[config.mk]
export PLATFORM = asap7
export DESIGN_NAME = usb_stream_arbiter
export DESIGN_NICKNAME = d
export VERILOG_FILES = /design/src/rtl/usb_stream_arbiter_pkg.sv /design/src/rtl/axis_skid_buffer.sv /design/src/rtl/usb_stream_arbiter.sv
export SDC_FILE = /design/constraint.sdc
export NUM_CORES = 1
export LEC_CHECK = 0
export ABC_AREA = 1
export BUFFER_PORTS_ARGS = -buffer_cell BUFx2_ASAP7_75t_R
export CAP_MARGIN = 30
export CORE_ASPECT_RATIO = 0.75
export CORE_UTILIZATION = 45
export CORNER = BC
export CTS_BUF_LIST = BUFx4_ASAP7_75t_R
export CTS_CLUSTER_SIZE = 40
export DETAILED_ROUTE_END_ITERATION = 8
export GPL_TIMING_DRIVEN = 1
export HOLD_SLACK_MARGIN = 3.0
export PLACE_DENSITY = 0.63
export SLEW_MARGIN = 20
export SYNTH_ARGS = -nofsm -noshare
export SYNTH_HDL_FRONTEND = slang
export SYNTH_SLANG_ARGS = --single-unit
[constraint.sdc]
# times in ps, capacitances in fF
create_clock -name clk -period 340 [get_ports clk]
set_clock_uncertainty 5 [all_clocks]
set_input_delay 34 -clock clk [delete_from_list [all_inputs] [get_ports clk]]
set_output_delay 34 -clock clk [all_outputs]
set_load 1 [all_outputs]
[src/rtl/usb_stream_arbiter_pkg.sv]
// Shared types and constants for the packet-granular USB stream arbiter.
package usb_stream_arbiter_package;

    typedef enum logic [1:0] {
        IDLE        = 2'd0,
        GRANT_HSADC = 2'd1,
        GRANT_XADC  = 2'd2
    } arb_state_t;

    typedef enum logic {
        HSADC = 1'b0,
        XADC  = 1'b1
    } arb_channel_t;

    localparam logic [7:0] COBS_DELIMITER = 8'h00;

    function automatic logic [1:0] grant_mask(arb_channel_t ch);
        return (ch == HSADC) ? 2'b01 : 2'b10;
    endfunction

    function automatic arb_state_t grant_state(arb_channel_t ch);
        return (ch == HSADC) ? GRANT_HSADC : GRANT_XADC;
    endfunction

endpackage

[src/rtl/axis_skid_buffer.sv]
// Two-entry AXI-stream skid buffer: registered tvalid/tdata and registered tready,
// full throughput; the skid entry catches the byte in flight when the sink stalls.
module axis_skid_buffer #(
    parameter int DATA_W = 8
) (
    input  logic              clk,
    input  logic              rst,
    input  logic [DATA_W-1:0] s_tdata,
    input  logic              s_tvalid,
    output logic              s_tready,
    output logic [DATA_W-1:0] m_tdata,
    output logic              m_tvalid,
    input  logic              m_tready
);

    logic [DATA_W-1:0] skid_data;
    logic              skid_valid;
    logic              in_fire;
    logic              load_out;

    assign in_fire  = s_tvalid & s_tready;
    assign load_out = m_tready | ~m_tvalid;

    always_ff @(posedge clk or posedge rst) begin
        if (rst) begin
            m_tvalid   <= 1'b0;
            m_tdata    <= '0;
            skid_valid <= 1'b0;
            skid_data  <= '0;
            s_tready   <= 1'b1;
        end else begin
            if (load_out) begin
                if (skid_valid) begin
                    m_tdata    <= skid_data;
                    m_tvalid   <= 1'b1;
                    skid_valid <= 1'b0;
                end else begin
                    m_tvalid <= in_fire;
                    if (in_fire) m_tdata <= s_tdata;
                end
            end else if (in_fire) begin
                skid_valid <= 1'b1;
                skid_data  <= s_tdata;
            end
            // Ready next cycle exactly when the skid entry will be empty.
            s_tready <= load_out | ~(skid_valid | in_fire);
        end
    end

endmodule

[src/rtl/usb_stream_arbiter.sv]
// Round-robin, packet-granular merge of the HSADC and XADC COBS byte streams
// onto the single FT232H sink; ownership changes only after a delimiter.
module usb_stream_arbiter
    import usb_stream_arbiter_package::*;
#(
    parameter int COUNT_WIDTH      = 16,
    parameter int MAX_PACKET_BYTES = 64
) (
    input  logic                   clk,
    input  logic                   rst,
    input  logic [7:0]             hsadc_axis_tdata,
    input  logic                   hsadc_axis_tvalid,
    output logic                   hsadc_axis_tready,
    input  logic [7:0]             xadc_axis_tdata,
    input  logic                   xadc_axis_tvalid,
    output logic                   xadc_axis_tready,
    output logic [7:0]             usb_axis_tdata,
    output logic                   usb_axis_tvalid,
    input  logic                   usb_axis_tready,
    output logic                   usb_axis_tlast,
    input  logic [1:0]             enable,
    output logic [1:0]             grant,
    output logic [COUNT_WIDTH-1:0] hsadc_pkt_count,
    output logic [COUNT_WIDTH-1:0] xadc_pkt_count,
    output logic                   overrun,
    input  logic                   overrun_clear
);

    localparam int BCW = $clog2(MAX_PACKET_BYTES + 2);
    localparam logic [BCW-1:0] OVERRUN_AT = BCW'(MAX_PACKET_BYTES);
    localparam logic [BCW-1:0] BYTE_SAT   = BCW'(MAX_PACKET_BYTES + 1);

    arb_state_t   state;
    arb_channel_t last_grant;
    arb_channel_t next_ch;
    logic [BCW-1:0] byte_cnt;
    logic [1:0]   req;
    logic [7:0]   sel_data;
    logic         sel_valid;
    logic         skid_ready;
    logic         accept;
    logic         delim;
    logic         overrun_event;

    always_comb begin
        sel_valid         = 1'b0;
        sel_data          = hsadc_axis_tdata;
        hsadc_axis_tready = 1'b0;
        xadc_axis_tready  = 1'b0;
        case (state)
            GRANT_HSADC: begin
                sel_valid         = hsadc_axis_tvalid;
                sel_data          = hsadc_axis_tdata;
                hsadc_axis_tready = skid_ready;
            end
            GRANT_XADC: begin
                sel_valid        = xadc_axis_tvalid;
                sel_data         = xadc_axis_tdata;
                xadc_axis_tready = skid_ready;
            end
            default: ;
        endcase
    end

    assign req           = {xadc_axis_tvalid & enable[1], hsadc_axis_tvalid & enable[0]};
    assign accept        = sel_valid & skid_ready;
    assign delim         = accept & (sel_data == COBS_DELIMITER);
    assign overrun_event = accept & (byte_cnt == OVERRUN_AT);

    // On a tie the channel that did not own the previous packet wins.
    always_comb begin
        next_ch = req[0] ? HSADC : XADC;
        if (req == 2'b11) next_ch = (last_grant == HSADC) ? XADC : HSADC;
    end

    always_ff @(posedge clk or posedge rst) begin
        if (rst) begin
            state           <= IDLE;
            last_grant      <= XADC;
            grant           <= 2'b00;
            byte_cnt        <= '0;
            hsadc_pkt_count <= '0;
            xadc_pkt_count  <= '0;
            overrun         <= 1'b0;
        end else begin
            if (overrun_event)      overrun <= 1'b1;
            else if (overrun_clear) overrun <= 1'b0;

            case (state)
                IDLE: begin
                    byte_cnt <= '0;
                    if (req != 2'b00) begin
                        state <= grant_state(next_ch);
                        grant <= grant_mask(next_ch);
                    end
                end
                default: begin
                    if (accept && byte_cnt != BYTE_SAT) byte_cnt <= byte_cnt + 1'b1;
                    if (delim) begin
                        state <= IDLE;
                        grant <= 2'b00;
                        if (state == GRANT_HSADC) begin
                            last_grant      <= HSADC;
                            hsadc_pkt_count <= hsadc_pkt_count + 1'b1;
                        end else begin
                            last_grant     <= XADC;
                            xadc_pkt_count <= xadc_pkt_count + 1'b1;
                        end
                    end
                end
            endcase
        end
    end

    axis_skid_buffer #(.DATA_W(8)) u_out_skid (
        .clk      (clk),
        .rst      (rst),
        .s_tdata  (sel_data),
        .s_tvalid (sel_valid),
        .s_tready (skid_ready),
        .m_tdata  (usb_axis_tdata),
        .m_tvalid (usb_axis_tvalid),
        .m_tready (usb_axis_tready)
    );

    assign usb_axis_tlast = (usb_axis_tdata == COBS_DELIMITER);

endmodule

; ---- After elaboration in Yosys (flattened, before gate mapping)
; Index checks and enable logic that the tools add are counted.
[totals]
regBits = 62
latch_bits = 0
ramBits = 0
romBits = 0
mem_count = 0
[classes]
addsub = 3
multipliers = 0
div = 0
order_cmp = 0
n_eq_ne = 6
shifts = 0
n_mux = 21
bitwise_logic = 13
n_reduce_logical = 16
[op_table]
columns = op, n
row1 = "adder 16 x 1 -> 16 bit, second input constant", 2
row2 = 2-to-1 mux 8 bit, 3
row3 = zero test 8 bit, 2
row4 = 2-to-1 mux 7 bit, 2
row5 = nonzero test 2 bit, 6
row6 = 2-to-1 mux 1 bit, 11
row7 = 2-to-1 mux 2 bit, 4
row8 = AND reduction 2 bit, 4
row9 = "adder 7 x 1 -> 7 bit, second input constant", 1
row10 = "equality test 7 bit, second input constant", 1
row11 = "inequality test 7 bit, second input constant", 1
row12 = AND reduction 3 bit, 2
row13 = bitwise AND 1 bit, 5
row14 = NOT 1 bit, 5
row15 = "equality test 2 bit, second input constant", 2
row16 = OR 1 bit, 3
row17 = "equality test 2 x 1 -> 1 bit, second input constant", 1
row18 = zero test 2 bit, 1
row19 = "inequality test 2 bit, second input constant", 1
row20 = case mux 1 bit (2 select lines), 1
row21 = logical AND 1 bit, 1

; ---- Logic depth before layout (Yosys ltp)
[depth]
depth_word = 6
depth_mapped = 12
mapped_depth_nobuf = 10

; ---- Hierarchy
; From an unflattened synthesis, not the netlist that was laid out.
[hier_totals]
hier_cells = 501
hier_area_um2 = 66.747
[modules_own_cells]
columns = mod, n_inst, cells_per_inst, area_each_um2
row1 = usb_stream_arbiter, 1, 389, 51.103
row2 = axis_skid_buffer, 1, 112, 15.644

; ---- Worst setup path after synthesis
; Ideal clock, no wire load.
[synth_path]
path_kind = register to register
start = register state[1]
end = register last_grant
setup_ps = 15.1
arrival_ps = 217.6
required_time_ps = 319.9
path_slack_ps = 102.3
stages_incl_launch_ff = 12
path_cell_list = DFFASRHQNx1 > BUFx3 > INVx5 > NAND2x2 > INVx3 > NAND2x1 > NAND2x1 > NOR2x1 > NAND2x1 > NOR3x2 > BUFx12f > AOI21x1
[synth_via]
elab_chain_len = 5
elab_cells_between_ends = 11
classes_between = eq/ne (2) / mux (3) / bitwise (3) / reduce/logical (3)
[synth_lines]
columns = element, line_no
row1 = start: declaration, usb_stream_arbiter.sv:33  ; arb_state_t state;
row2 = start signal: assignment, usb_stream_arbiter.sv:93  ; state <= grant_state(next_ch);
row3 = equality test 2 bit or equality test 2 x 1 -> 1 bit (tied branches), "usb_stream_arbiter.sv:50, usb_stream_arbiter.sv:102"
row4 = 2-to-1 mux 8 bit or case mux 1 bit (2 select lines) (tied branches), usb_stream_arbiter.sv:50  ; case (state)
row5 = zero test 8 bit or bitwise AND 1 bit (tied branches), "usb_stream_arbiter.sv:67, usb_stream_arbiter.sv:66"
row6 = bitwise AND 1 bit, usb_stream_arbiter.sv:67  ; assign delim = accept & (sel_data == COBS_DELIMITER);
row7 = AND reduction 2 bit (no source line), n/a
row8 = end signal: assignment, usb_stream_arbiter.sv:79  ; last_grant <= XADC;
row9 = end signal: assignment, usb_stream_arbiter.sv:103  ; last_grant <= HSADC;
row10 = end signal: assignment, usb_stream_arbiter.sv:106  ; last_grant <= XADC;
row11 = end: declaration, usb_stream_arbiter.sv:34  ; arb_channel_t last_grant;
; Several ways; a longest one is shown, not always the timed one.
; A chain may end at the register's enable or synchronous reset.

; ---- Worst setup path after layout
[layout_path]
start = register state[1]
end = register hsadc_pkt_count[2]
[layout_via]
elab_chain_len = 5
elab_cells_between_ends = 10
classes_between = eq/ne (2) / mux (2) / bitwise (3) / reduce/logical (3)
[layout_lines]
columns = element, line_no
row1 = equality test 2 bit or equality test 2 x 1 -> 1 bit (tied branches), "usb_stream_arbiter.sv:50, usb_stream_arbiter.sv:102"
row2 = 2-to-1 mux 8 bit or case mux 1 bit (2 select lines) (tied branches), usb_stream_arbiter.sv:50
row3 = zero test 8 bit or bitwise AND 1 bit (tied branches), "usb_stream_arbiter.sv:67, usb_stream_arbiter.sv:66"
row4 = bitwise AND 1 bit, usb_stream_arbiter.sv:67
row5 = AND reduction 3 bit (no source line) (*), n/a
row6 = end signal: assignment, usb_stream_arbiter.sv:104  ; hsadc_pkt_count <= hsadc_pkt_count + 1'b1;
row7 = end: declaration, usb_stream_arbiter.sv:23  ; output logic [COUNT_WIDTH-1:0] hsadc_pkt_count,
; Mark *: on every way between the ends. The rest lies on a longest branch, timed or not.

==> run metrics <==
vias in the first global route 4083; CP endpoint kind flip-flop; RR Startpoint state[1]; Slowest cell on crit path DFFASRHQNx1; dpl cells 677; reported max-cap violation count 0; largest net degree at the start of global routing 35; P_sw 415 uW; WL M2 457 um; Setup Crit Path Kind reg -> reg; Port-buffer cells 70; post-synthesis cell area 63.2 um2; CP dominant cell by count NAND2x2; endpoints failing setup 0; Comb power frac 46.9%; clock power share 20.3%; fin cells 696; highest clock rate 3.37 GHz; Total Power 913 uW; Critical Path Sink hsadc_pkt_count[2]; initial DRC count 62; sequential share of power 32.8%; r2r setup slk 43 ps; vias per std cell 5.96; CTS sink count 62; WL M4 74 um; stages on the worst setup path 11; cts repair resizes 0; Int Pwr 498 uW; I/O pins 71; initial core utilization 46.5%; Worst Path Arrival 325 ps; Seq cells post-synth 62; commonest cells after routing, fill and taps aside NAND2x1, INVx1, BUFx2, NOR2x1; WL M3 522 um; drt total wl 1.11 mm; root buf cell BUFx4; clock buffer depth 2; share of cells above drive strength 1 28.1%; Critical Path, Cell by Cell BUFx3 > NAND2x2 > NOR2x2 > NAND2x2 > NAND2x2 > INVx3 > NOR2x1 > NAND2x1 > BUFx3 > NOR2x1 > AOI21x1; Placeable Area 136 um2; syn_area_per_cell 0.132 um2; final cycle utilization of the critical path 87.4%; Post-Syn Instances 479; commonest non-fill, non-tap cell in the layout NAND2x1; status completed; Worst-Skew Late Latency 47 ps; Routed Antenna Nets 0; Leak Pwr 0.0374 uW; Hold Path Class in -> reg; Slew HR 62.3%; drt drc 0; area grow syn2layout 16.8%; Unique masters post-synth 32; Final Net Count 641; # rows 37; depth of the CTS H-tree 3; clock-pin slew on the worst setup and hold paths 16 ps; Setup TNS 0 ps; Tot GR Track Use 7.48%; WP buf/inv 3; Worst Tran Pin Value 121 ps; n_diodes 0; total number of vias 4150; Syn. warnings 1; Worst Reg2Reg Path Length in Cells 11; critical path data required time 368 ps; max incr delay on CP 54 ps; Hold Vio Cnt, Final 0; post-DP HPWL 861 um; Highest Signal Layer M5; WL per Instance 1.59 um; register area share after synthesis 37.2%; first-pass GRT wire length 1.85 mm; delay-heaviest family, CP simple AND/OR/NAND/NOR gates; Pwr Density 12400 nW/um2; Critical R2R Capture hsadc_pkt_count[2]; Initial DRT Pass Iterations 3; Sw Ratio 45.5%; die width 15.7 um; Final Max Tran Viols 0; RSZ-0062 raised after global routing no; CTS tree done; CP max FO 30; VDD IR max 0.00402 V; grt ovf 0; Die Height 12.3 um; Hold Path Stages 3; GPL Wtd Cong 0.561; worst hold start usb_axis_tready; Worst Setup SP state[1]; die footprint 192 um2; crit path launch type flip-flop; Tmin final 297 ps; CTS Buf Count 9
==> registers in the layout (all words and copies together) (netlist names) <==
name / cells
state: 2
u_out_skid.s_tready: 1
u_out_skid.skid_data: 8
u_out_skid.m_tdata: 8
last_grant: 1
xadc_pkt_count: 16
hsadc_pkt_count: 16
u_out_skid.skid_valid: 1
u_out_skid.m_tvalid: 1
overrun: 1
byte_cnt: 7
==> worst register-to-register path, stage delays in order (launching register included) <==
cell and delay (ps):
DFFASRHQNx1 54, BUFx3 41, NAND2x2 25, NOR2x2 12
NAND2x2 11, NAND2x2 18, INVx3 15, NOR2x1 15
NAND2x1 10, BUFx3 45, NOR2x1 20, AOI21x1 13
==> power groups by stage <==
stage / clock [uW] / combinational [uW] / sequential, uW
floorplan: 0 / 379 / 290
global placement: 0 / 427 / 305
detailed placement: 0 / 430 / 306
CTS: 188 / 432 / 300
global route: 198 / 455 / 303
finish: 185 / 428 / 300
==> cell families after synthesis <==
| group | after synthesis | synth area share, % |
|---|---|---|
| buffers and inverters | 98 | 8.68 |
| XOR/XNOR | 22 | 5.59 |
| other | 1 | 0.0693 |
| AND/OR/NAND/NOR | 213 | 34.5 |
| flip-flops | 62 | 37.2 |
| AO/OA/AOI/OAI | 83 | 14.0 |
==> worst min-delay path by stage <==
stage / end / slack (ps)
2_1_floorplan: overrun / 25
3_3_place_gp: overrun / 33
3_5_place_dp: overrun / 33
4_1_cts: u_out_skid.skid_valid / 7
5_1_grt: u_out_skid.skid_valid / 6
6_report: u_out_skid.skid_valid / 8
==> cells in the mapped netlist <==
| master | number | area, um2 |
|---|---|---|
| OR3x1 | 1 | 0.0875 |
| NOR3x1 | 3 | 0.481 |
| AOI21x1 | 12 | 1.40 |
| INVx5 | 1 | 0.102 |
| NAND3x2 | 1 | 0.292 |
| NOR3x2 | 2 | 0.583 |
| NAND2x2 | 26 | 3.79 |
| AND2x2 | 11 | 0.962 |
| BUFx2 | 5 | 0.365 |
| NAND2x1 | 80 | 7.00 |
| AND3x1 | 4 | 0.350 |
| TIEHIx1 | 1 | 0.0437 |
| NAND3x1 | 7 | 1.12 |
| OAI22x1 | 1 | 0.146 |
| OA21x2 | 7 | 0.714 |
| AND4x1 | 2 | 0.204 |
| OR2x2 | 2 | 0.175 |
| BUFx4f | 1 | 0.117 |
| BUFx6f | 1 | 0.146 |
| BUFx3 | 5 | 0.437 |
| NOR2x2 | 3 | 0.437 |
| OAI21x1 | 36 | 4.20 |
| OR4x1 | 4 | 0.408 |
| INVx1 | 80 | 3.50 |
| AO21x1 | 27 | 2.36 |
| BUFx12f | 2 | 0.525 |
| NOR2x1 | 66 | 5.77 |
| XOR2x2 | 22 | 3.53 |
| INVx3 | 2 | 0.146 |
| INVx8 | 1 | 0.146 |
| AND5x1 | 1 | 0.117 |
| DFFASRHQNx1 | 62 | 23.5 |
==> area by class of cell <==
| type | count | area [um2] |
|---|---|---|
| Fill cell | 747 | 62.2 |
| Inverter | 84 | 3.91 |
| Tie cell | 62 | 2.71 |
| Timing Repair Buffer | 80 | 5.93 |
| Sequential cell | 62 | 23.5 |
| Tap cell | 74 | 2.16 |
| Clock inverter | 5 | 0.306 |
| Clock buffer | 11 | 1.12 |
| Multi-Input combinational cell | 318 | 34.1 |
==> per-layer routing <==
layer / vias up / GRT usage, %
M1: 1669 / -
M2: 2263 / 16.8
M3: 157 / 14.4
M4: 61 / 2.74
M5: 0 / 2.92
M6: 0 / 0
M7: - / 0
==> per-stage QoR <==
| stage | instance area [um2] | hold WS (ps) | utilization, % | worst slack [ps] |
|---|---|---|---|---|
| after floorplan | 65.8 | 24.6 | - | 102 |
| after global placement | 72.1 | 33.1 | 53.1 | 50.9 |
| after detailed placement | 72.1 | 33.4 | 53.1 | 46.0 |
| after CTS | 73.8 | 6.70 | 54.3 | 42.6 |
| after global routing | 73.8 | 6.04 | 54.3 | 26.9 |
| final | 73.8 | 8.22 | 54.3 | 42.8 |
==> timing repair <==
item,CTS,global route
hold buffers,3,0
hold endpoints to repair,11,0
setup buffers,0,0
Note: power is estimated with default switching activity, not from simulation.
